[src/rtl/pc_redirect_ctrl.sv]
// Purpose: fetch-PC sequencer handling branch/jump redirects, IF/ID squash and misaligned-target halt.
// Latency: redirect target appears on pc one edge after the redirect; flush follows the same edge.
// Backpressure: stall holds the PC in RUN/FLUSH (a redirect overrides it); HALT ignores stall until resume.
//
// Ports:
//   clk, rst_n            clock, asynchronous active-low reset
//   stall                 hazard hold, PC does not advance while high
//   br_valid/br_taken     branch in EX and its resolved outcome
//   jump                  unconditional jump, treated as taken
//   br_target             redirect target address
//   resume/resume_pc      one-cycle release from HALT and the PC to restart at
//   pc/pc_valid           registered fetch PC and its legality
//   flush                 squash IF/ID
//   misalign_exc/exc_addr misaligned-target exception level and captured target
//   redirect_cnt          saturating count of accepted redirects
module pc_redirect_ctrl #(
  parameter int               XLEN         = 32,
  parameter logic [XLEN-1:0]  RESET_PC     = 32'h0000_0000,
  parameter int               FLUSH_CYCLES = 2
) (
  input  logic            clk,
  input  logic            rst_n,
  input  logic            stall,
  input  logic            br_valid,
  input  logic            br_taken,
  input  logic            jump,
  input  logic [XLEN-1:0] br_target,
  input  logic            resume,
  input  logic [XLEN-1:0] resume_pc,
  output logic [XLEN-1:0] pc,
  output logic            pc_valid,
  output logic            flush,
  output logic            misalign_exc,
  output logic [XLEN-1:0] exc_addr,
  output logic [15:0]     redirect_cnt
);

  typedef enum logic [1:0] {
    RUN   = 2'd0,
    FLUSH = 2'd1,
    HALT  = 2'd2
  } state_t;

  localparam logic [2:0] FLUSH_LOAD = FLUSH_CYCLES[2:0];

  state_t     state, state_n;
  logic [2:0] flush_cnt;
  logic       redirect;
  logic       target_misaligned;

  assign redirect          = br_valid & (br_taken | jump);
  assign target_misaligned = |br_target[1:0];

  // State register
  always_ff @(posedge clk or negedge rst_n) begin
    if (!rst_n) begin
      state <= RUN;
    end else begin
      state <= state_n;
    end
  end

  // Next-state logic
  always_comb begin
    state_n = state;
    unique case (state)
      RUN: begin
        if (redirect) begin
          state_n = target_misaligned ? HALT : FLUSH;
        end
      end
      FLUSH: begin
        // Leave on the edge where the counter steps 1 -> 0.
        if (!stall && flush_cnt == 3'd1) begin
          state_n = RUN;
        end
      end
      HALT: begin
        if (resume) begin
          state_n = RUN;
        end
      end
      default: state_n = RUN;
    endcase
  end

  // Outputs decoded from registered state only
  always_comb begin
    flush        = 1'b0;
    pc_valid     = 1'b1;
    misalign_exc = 1'b0;
    unique case (state)
      RUN: ;
      FLUSH: flush = 1'b1;
      HALT: begin
        flush        = 1'b1;
        pc_valid     = 1'b0;
        misalign_exc = 1'b1;
      end
      default: ;
    endcase
  end

  // PC, flush counter, exception capture and redirect counter
  always_ff @(posedge clk or negedge rst_n) begin
    if (!rst_n) begin
      pc           <= RESET_PC;
      flush_cnt    <= 3'd0;
      exc_addr     <= '0;
      redirect_cnt <= 16'd0;
    end else begin
      unique case (state)
        RUN: begin
          if (redirect && !target_misaligned) begin
            // Accepted redirect wins over stall.
            pc        <= br_target;
            flush_cnt <= FLUSH_LOAD;
            if (redirect_cnt != 16'hFFFF) begin
              redirect_cnt <= redirect_cnt + 16'd1;
            end
          end else if (redirect) begin
            exc_addr <= br_target;
          end else if (!stall) begin
            pc <= pc + XLEN'(4);
          end
        end
        FLUSH: begin
          // Redirects here come from squashed instructions and are dropped.
          if (!stall) begin
            pc        <= pc + XLEN'(4);
            flush_cnt <= flush_cnt - 3'd1;
          end
        end
        HALT: begin
          if (resume) begin
            pc <= resume_pc;
          end
        end
        default: ;
      endcase
    end
  end

endmodule

[config.mk]
export PLATFORM = asap7
export DESIGN_NAME = pc_redirect_ctrl
export DESIGN_NICKNAME = d
export VERILOG_FILES = /design/src/rtl/pc_redirect_ctrl.sv
export SDC_FILE = /design/constraint.sdc
export NUM_CORES = 1
export LEC_CHECK = 0
export ABC_AREA = 1
export BUFFER_PORTS_ARGS = -buffer_cell BUFx4_ASAP7_75t_R
export CAP_MARGIN = 20
export CORE_ASPECT_RATIO = 0.6
export CORE_UTILIZATION = 56
export CORNER = BC
export DETAILED_ROUTE_END_ITERATION = 8
export GPL_TIMING_DRIVEN = 0
export PLACE_DENSITY = 0.83
export SYNTH_ARGS = -nofsm -noshare
export SYNTH_HDL_FRONTEND = slang
export SYNTH_SLANG_ARGS = --single-unit
[constraint.sdc]
# times in ps, capacitances in fF
create_clock -name clk -period 290 [get_ports clk]
set_input_delay 87 -clock clk [delete_from_list [all_inputs] [get_ports clk]]
set_output_delay 87 -clock clk [all_outputs]
set_load 5 [all_outputs]
==> results of run 1 <==
[power by group]
| group | internal (mW) | switching, mW | total (mW) | leakage, nW |
|---|---|---|---|---|
| combinational | 0.840 | 1.19 | 2.04 | 42.2 |
| sequential | 0.718 | 0.235 | 0.952 | 9.76 |
| clock | 0.108 | 0.179 | 0.287 | 1.34 |
[synth_stat cells (7+ instances only)]
library cell	n	area (um^2)
NOR2x1	124	10.8
INVx1	108	4.72
DFFASRHQNx1	85	32.2
NAND2x1	52	4.55
AO21x1	48	4.20
AOI21x1	39	4.55
OAI21x1	36	4.20
BUFx2	20	1.46
AOI221x1	16	3.27
NAND3x1	15	2.41
AND3x1	13	1.14
AND2x2	12	1.05
XOR2x2	12	1.92
AOI22x1	9	1.31
AO32x1	7	0.816
[flip-flops by register name, indices dropped and copies added (netlist names)]
| register | flops |
|---|---|
| exc_addr | 32 |
| flush_cnt | 3 |
| pc | 32 |
| redirect_cnt | 16 |
| state | 2 |
[worst max-delay path: cells and delay by family (launching register included)]
family                 cells  cell delay [ps]
buffers and inverters      3               72
AND/OR/NAND/NOR            1               19
flip-flops                 1               48
[per-layer routing]
layer,vias to the layer above,track usage (%),routed length [um]
M6,0,0,0
M4,80,5.07,338
M5,0,3.17,77
M7,-,0,0
M3,601,23.5,958
M1,2457,-,-
M2,3638,31.2,782
[stage by stage]
stage          std cells  hold slack (ps)
3_3_place_gp         942             40.6
5_1_grt              961             44.1
4_1_cts              958             42.4
2_1_floorplan        722             39.6
3_5_place_dp         942             42.4
6_report             961             43.3
[path summary, 6_finish.rpt]
kind,start,endpoint,slack [ps],cells after the start
setup / recovery,state[0],misalign_exc,7,4
hold / removal,pc[3],pc[3],43,1
setup reg to reg,state[1],pc[30],31,10
hold reg to reg,pc[3],pc[3],43,1
max in group asynchronous,rst_n,pc[20],176,1
min in group asynchronous,rst_n,redirect_cnt[9],59,1
[final cells by class]
cell class | instances | area, um^2 | share of cell area [%]
multi-input cells | 416 | 44.4 | 41.5
flip-flops and latches | 85 | 32.2 | 30.1
repair buffers | 156 | 15.9 | 14.8
inverters | 114 | 5.15 | 4.81
tie cells | 85 | 3.72 | 3.48
well taps | 68 | 1.98 | 1.85
plain buffers | 21 | 1.69 | 1.58
clock buffers | 10 | 1.09 | 1.02
clock inverters | 6 | 0.846 | 0.791
[kinds of logic (layout without fill, tap and decap cells)]
family                 count (synthesis)  in the layout  synth area share, %
XOR/XNOR                              14             14                 2.71
other                                  1             85               0.0525
AO/OA/AOI/OAI                        165            165                 23.3
flip-flops                            85             85                 38.7
AND/OR/NAND/NOR                      237            237                 27.1
buffers and inverters                136            307                 8.19
[timing repair]
item,CTS,global route
endpoints found under the setup margin,3,3
gates resized for setup,3,4
setup buffers,1,3
==> reports/metrics.yaml, run 1 <==
cts_tree: "built"
hp-class: "reg2reg"
first_pass_iters: 4
drt.antenna.violating_nets: 0
place.gp.congestion: 0.579
status: "complete, no violations"
layout_commonest_cell: "BUFx4"
slowest_delay_ps: 48
crit_path_end_kind: "primary output"
ys_seq_area_share_pct: 38.7
crit_path_cell_trace: "INVx1 > NOR2x2 > BUFx6f > BUFx4"
wirelength_mm: 2.16
ys.warnings.count: 1
most-common-layout-cells: "161 x BUFx4, 122 x NOR2x1, 107 x INVx1"
fin_util_pct: 74.1
vdd_ir_drop_max_mv: 11.3
nets: 959
fin_crit_sh_pct: 97.7
port_buffers: 152
relSlewSlack_pct: 40.3
hold_violations: 0
syn_inst: 638
cp.required_ps: 203
timing.final.ws_setup_ps: 6.72
die_y_um: 11.5
setup_viol: 0
synth-async-reset-ratio_pct: 100
h-tree-depth: 3
drt_iter0_drc: 187
cts_root_buf: "BUFx4"
fillers: 772
coreArea_um2: 144
clock_path_buffers: 2
p_leak_nw: 53.3
grt_pass1_wl_mm: 3.33
drv_slew: 0
startpoint_type: "flop"
synth_cell_types: 33
drive_gt1_share_pct: 27.4
cp_slowest_cell: "DFFASRHQNx1"
syn_avg_cell_area_um2: 0.131
start_util_pct: 57.8
crit_fanout: 19
grt_max_degree: 86
antenna_cells: 0
finClkSkew_ps: 4.03
viasPerCell: 7.05
wl_per_cell_um: 2.24
post-place-ws_ps: -0.477
period_needed_ps: 283
crit_type: "reg2out"
fmax_mhz: 3530
grt_setup_unrepaired: "false"
cts-buffers-inserted: 9
pin_count: 154
cts_num_sinks: 85
rows: 34
netlist_area_um2: 83.4
gr-total-overflow: 0
grt_usage_pct: 12.8
critical_path_arrival_ps: 196
grt_pass1_vias: 6399
hold_buffers: 0
area_growth_pct: 28.3
synth_ff_type: "DFFASRHQNx1"
power_mw: 3.27
placed_cell_area_um2: 105
num_vias: 6776
clkTransAtPathRegs_ps: 22
design_area_um2: 107
yosys_register_bits: 85
dp_hpwl_mm: 1.75
drv_cap: 0
p_per_area_nw_per_um2: 30600
worstMarginPinSlew_ps: 191
route.detailed.drc: 0
tns_ps: 0
die_width_um: 17.8
clock_latency_ps: 50
die_area_um2: 203
No activity file was read; power rests on OpenSTA's default activity.
==> inputs of run 2 (changes only) <==
--- a/config.mk
+++ b/config.mk
@@ -13,7 +13,9 @@
 export CORNER = BC
 export DETAILED_ROUTE_END_ITERATION = 8
 export GPL_TIMING_DRIVEN = 0
+export MAX_ROUTING_LAYER = M5
 export PLACE_DENSITY = 0.83
+export SLEW_MARGIN = 20
 export SYNTH_ARGS = -nofsm -noshare
 export SYNTH_HDL_FRONTEND = slang
 export SYNTH_SLANG_ARGS = --single-unit
==> run 2 against run 1 <==
  * Count of clock-buffer cells in the layout did not move
  * Cell count did not move
  * Sequential share of layout area did not move
  * First-iteration DRC count fell by 2.1%
  * Clock skew fell by 0.15 ps
  * Combinational power barely moved
  * Hold slack barely moved
  * Cell area did not move
  * Non-clock buffer count did not move
  * Sequential power barely moved
  * Largest power group unchanged
  * Highest routed layer unchanged
==> reports/metrics.yaml, run 2 (same netlist as run 1, synthesis figures left out) <==
antenna_cells: 0  # unchanged
rows: 34  # unchanged
hold_violations: 0  # unchanged
viasPerCell: 6.98  # was 7.05
grt_usage_pct: 16.6  # was 12.8%
p_leak_nw: 53.3  # unchanged
wl_m3_um: 957  # was 958 um
m2_length_um: 802  # was 782 um
area_growth_pct: 28.3  # unchanged
cts_root_buf: "BUFx4"  # unchanged
hp-class: "reg2reg"  # unchanged
cts_tree: "built"  # unchanged
clkTransAtPathRegs_ps: 22  # about the same
coreArea_um2: 144  # unchanged
finClkSkew_ps: 3.88  # was 4.03 ps
wl_per_cell_um: 2.24  # about the same
drt_iter0_drc: 183  # was 187
cts_num_sinks: 85  # unchanged
place_inst: 942  # unchanged
fin_util_pct: 74.1  # unchanged
first_pass_iters: 4  # unchanged
grt_pass1_vias: 6378  # was 6,399
drt.antenna.violating_nets: 0  # unchanged
fin_cells: 961  # unchanged
die_width_um: 17.8  # unchanged
place.gp.congestion: 0.634  # was 0.579
reg_top3: "exc_addr x32, pc x32, redirect_cnt x16"  # unchanged
crit_path_end_kind: "primary output"  # unchanged
p_per_area_nw_per_um2: 30600  # about the same
h-tree-depth: 3  # unchanged
critPathTopFamily: "buffers and inverters"  # unchanged
drive_gt1_share_pct: 27.4  # unchanged
critical_path_arrival_ps: 197  # was 196 ps
port_buffers: 152  # unchanged
m4_length_um: 317  # was 338 um
grt_setup_unrepaired: "false"  # unchanged
cp_slowest_cell: "DFFASRHQNx1"  # unchanged
clock_path_buffers: 2  # unchanged
design_area_um2: 107  # unchanged
relSlewSlack_pct: 37.8  # was 40.3%
num_vias: 6707  # was 6,776
vdd_ir_drop_max_mv: 11.3  # about the same
gr-total-overflow: 0  # unchanged
hold_ws_ps: 43.3  # about the same
crit_fanout: 19  # unchanged
clock_latency_ps: 49  # was 50 ps
post-place-ws_ps: -0.542  # was -0.477 ps
route.detailed.drc: 0  # unchanged
drv_cap: 0  # unchanged
layout_commonest_cell: "BUFx4"  # unchanged
setup_viol: 0  # unchanged
die_y_um: 11.5  # unchanged
wirelength_mm: 2.15  # was 2.16 mm
pin_count: 154  # unchanged
crit_path_cell_trace: "INVx1 > NOR2x2 > BUFx6f > BUFx4"  # unchanged
drv_slew: 0  # unchanged
grt_pass1_wl_mm: 3.34  # was 3.33 mm
fmax_mhz: 3520  # was 3530 MHz
nets: 959  # unchanged
slowest_delay_ps: 48  # about the same
placed_cell_area_um2: 105  # unchanged
crit_type: "reg2out"  # unchanged
dp_hpwl_mm: 1.75  # unchanged
period_needed_ps: 284  # was 283 ps
fin_crit_sh_pct: 98.0  # was 97.7%
cp.required_ps: 203  # about the same
start_util_pct: 57.8  # unchanged
worst-path-buf-inv: 3  # unchanged
die_area_um2: 203  # unchanged
status: "complete, no violations"  # unchanged
worstMarginPinSlew_ps: 199  # was 191 ps
grt_max_degree: 86  # unchanged
most-common-layout-cells: "161 x BUFx4, 122 x NOR2x1, 107 x INVx1"  # unchanged
startpoint_type: "flop"  # unchanged
timing.final.ws_setup_ps: 5.84  # was 6.72 ps
cts-buffers-inserted: 9  # unchanged
[run 2: cell counts in the layout (fill, tap and decap cells not counted)]
No cell type changed its count.
[run 2: layout make-up]
class                      instances  area (um^2)
tie                               85         3.72
clock buffer                      10         1.09
multi-input combinational        416         44.4
buffer                            21         1.69
inverter                         114         5.15
timing repair buffer             156         15.9
clock inverter                     6        0.846
fill                             772         37.3
tap                               68         1.98
sequential                        85         32.2
[run 2: stage by stage]
step / power [mW] / TNS (ps)
global route: 3.38 / 0
finish: 3.27 / 0
global placement: 2.93 / 0
detailed placement: 2.96 / -0.542
CTS: 3.25 / -18.1
floorplan: 2.40 / 0
[run 2: routing by layer]
metal / part of all wire [%] / GRT usage (%)
M2: 37 / 31.5
M6: 0 / -
M5: 3.4 / 3.13
M4: 15 / 4.56
M7: 0 / -
M3: 44 / 23.6
[run 2: power breakdown]
group          switching (mW)  internal [mW]
logic                    1.19          0.840
registers               0.235          0.718
clock network           0.178          0.108
[run 2: final timing paths]
| check | start | endpoint | slack [ps] | cells after the start |
|---|---|---|---|---|
| setup / recovery | state[0] | misalign_exc | 6 | 4 |
| hold / removal | pc[3] | pc[3] | 43 | 1 |
| setup reg to reg | state[1] | pc[17] | 32 | 10 |
| hold reg to reg | pc[3] | pc[3] | 43 | 1 |
| max in group asynchronous | rst_n | pc[20] | 173 | 1 |
| min in group asynchronous | rst_n | redirect_cnt[9] | 58 | 1 |
[run 2: what timing repair did]
| item | CTS | global route |
|---|---|---|
| hold endpoints to repair | 0 | 0 |
| setup buffers | 1 | 3 |
| hold buffers | 0 | 0 |
| endpoints found under the setup margin | 3 | 3 |
| resized for setup | 3 | 4 |
==> inputs of run 3 (changes only) <==
--- a/config.mk
+++ b/config.mk
@@ -6,7 +6,7 @@
 export NUM_CORES = 1
 export LEC_CHECK = 0
 export ABC_AREA = 1
-export BUFFER_PORTS_ARGS = -buffer_cell BUFx4_ASAP7_75t_R
+export BUFFER_PORTS_ARGS = -buffer_cell BUFx2_ASAP7_75t_R
 export CAP_MARGIN = 20
 export CORE_ASPECT_RATIO = 0.6
 export CORE_UTILIZATION = 56
@@ -15,6 +15,7 @@
 export GPL_TIMING_DRIVEN = 0
 export MAX_ROUTING_LAYER = M5
 export PLACE_DENSITY = 0.83
+export REMOVE_ABC_BUFFERS = 1
 export SLEW_MARGIN = 20
 export SYNTH_ARGS = -nofsm -noshare
 export SYNTH_HDL_FRONTEND = slang
==> run 3 against run 2 <==
  * First-iteration DRC count shrank 26%
  * Largest power group unchanged
  * Sequential power grew 0.4%
  * Utilization shrank 2.0 points
  * Setup slack lost 0.19 ps
==> reports/metrics.yaml, run 3 (same netlist as run 1, synthesis figures left out) <==
wirelength_mm: 1.89  # was 2.15 mm
die_y_um: 11.5  # unchanged
worst-path-buf-inv: 4  # was 3
cts_tree: "built"  # unchanged
port_buffers: 153  # was 152
p_leak_nw: 50.4  # was 53.3 nW
drv_slew: 0  # unchanged
drt.antenna.violating_nets: 0  # unchanged
fmax_mhz: 3520  # about the same
antenna_cells: 0  # unchanged
fin_crit_sh_pct: 98.1  # was 98.0%
drv_cap: 0  # unchanged
multi_input_area_um2: 44.6  # was 44.4 um^2
relSlewSlack_pct: 64.7  # was 37.8%
layout_commonest_cell: "BUFx2"  # was BUFx4
slowest_delay_ps: 54  # was 48 ps
setup_viol: 0  # unchanged
num_vias: 6536  # was 6,707
clock_path_buffers: 2  # unchanged
drt_iter0_drc: 136  # was 183
critPathTopFamily: "buffers and inverters"  # unchanged
grt_setup_unrepaired: "false"  # unchanged
grt_max_degree: 35  # was 86
timing.final.ws_setup_ps: 5.65  # was 5.84 ps
tns_ps: 0  # unchanged
cts_root_buf: "BUFx4"  # unchanged
place.gp.congestion: 0.640  # was 0.634
status: "complete, no violations"  # unchanged
hp-class: "in2async"  # was reg2reg
vdd_ir_drop_max_mv: 10.5  # was 11.3 mV
finClkSkew_ps: 4.77  # was 3.88 ps
crit_type: "reg2out"  # unchanged
pin_count: 154  # unchanged
worstMarginPinSlew_ps: 113  # was 199 ps
clkTransAtPathRegs_ps: 20  # was 22 ps
coreArea_um2: 144  # unchanged
start_util_pct: 57.8  # unchanged
route.detailed.drc: 0  # unchanged
first_pass_iters: 3  # was 4
grt_usage_pct: 14.6  # was 16.6%
crit_path_cell_trace: "BUFx3 > BUFx3 > NOR2x2 > NOR2x2 > INVx1 > BUFx2"  # was INVx1 > NOR2x2 > BUFx6f > BUFx4
die_area_um2: 203  # unchanged
post-place-ws_ps: -61.0  # was -0.542 ps
viasPerCell: 6.84  # was 6.98
register_area_um2: 32.2  # unchanged
critical_path_arrival_ps: 197  # about the same
drive_gt1_share_pct: 27.5  # was 27.4%
hold_violations: 0  # unchanged
nets: 953  # was 959
fin_util_pct: 72.1  # was 74.1%
startpoint_type: "flop"  # unchanged
fillers: 704  # was 772
reg_top3: "exc_addr x32, pc x32, redirect_cnt x16"  # unchanged
h-tree-depth: 3  # unchanged
grt_pass1_vias: 6127  # was 6,378
cp_slowest_cell: "DFFASRHQNx1"  # unchanged
most-common-layout-cells: "155 x BUFx2, 119 x NOR2x1, 105 x INVx1"  # was 161 x BUFx4, 122 x NOR2x1, 107 x INVx1
rows: 34  # unchanged
dp_hpwl_mm: 1.51  # was 1.75 mm
area_growth_pct: 24.8  # was 28.3%
cts-buffers-inserted: 9  # unchanged
cp.required_ps: 203  # about the same
clock_latency_ps: 50  # was 49 ps
power_mw: 3.14  # was 3.27 mW
wl_per_cell_um: 1.98  # was 2.24 um
cts_num_sinks: 85  # unchanged
period_needed_ps: 284  # about the same
grt_pass1_wl_mm: 3.01  # was 3.34 mm
crit_path_end_kind: "primary output"  # unchanged
die_width_um: 17.8  # unchanged
crit_fanout: 6  # was 19
p_per_area_nw_per_um2: 30200  # was 30,600 nW/um^2
gr-total-overflow: 0  # unchanged
[run 3: changes by cell type in the layout (fill, tap and decap cells not counted), moves of 2 or more]
| cell | change |
|---|---|
| BUFx4 | -152 |
| BUFx2 | +137 |
| BUFx16f | +6 |
| BUFx3 | +4 |
| INVx5 | -4 |
| NOR2x1 | -3 |
| NOR2x2 | +3 |
| INVx1 | -2 |
[run 3: area by class of cell]
class | instances | area share [%]
clock buffers | 13 | 1.26
well taps | 68 | 1.91
tie cells | 85 | 3.57
clock inverters | 3 | 0.238
repair buffers | 171 | 14.0
multi-input cells | 416 | 42.8
flip-flops and latches | 85 | 31.0
inverters | 114 | 5.23
[run 3: path summary, 6_finish.rpt]
| path | start | end | slack (ps) | cells past startpoint |
|---|---|---|---|---|
| max reg2reg | state[0] | pc[18] | 6 | 11 |
| min in group clk | pc[4] | pc[4] | 42 | 1 |
| min | rst_n | exc_addr[0] | 40 | 1 |
| min reg2reg | pc[4] | pc[4] | 42 | 1 |
| max | state[0] | flush | 6 | 6 |
| max in group asynchronous | rst_n | exc_addr[29] | 173 | 3 |
[run 3: layer usage]
layer	global-route usage [%]	routed length [um]
M2	27.8	740
M3	20.4	831
M4	4.50	255
M5	2.57	61
M6	-	0
M7	-	0
[run 3: where the power goes]
group          internal [mW]  leakage (nW)  switching (mW)
Clock                  0.109          1.15           0.153
Combinational          0.743          39.5            1.17
Sequential             0.718          9.76           0.240
Total                   1.57          50.4            1.57
[run 3: metrics by stage]
step / instances / hold WS [ps] / cell area, um^2
3_3_place_gp: 921 / 41.0 / 98.5
2_1_floorplan: 700 / 39.6 / 85.3
5_1_grt: 955 / 39.3 / 104
4_1_cts: 951 / 39.8 / 103
6_report: 955 / 39.9 / 104
3_5_place_dp: 931 / 42.0 / 101
[run 3: timing repair]
item,CTS,global route
hold buffers,0,0
pin swaps,0,2
setup buffers,4,4
endpoints found under the setup margin,30,17
gates resized for setup,6,5
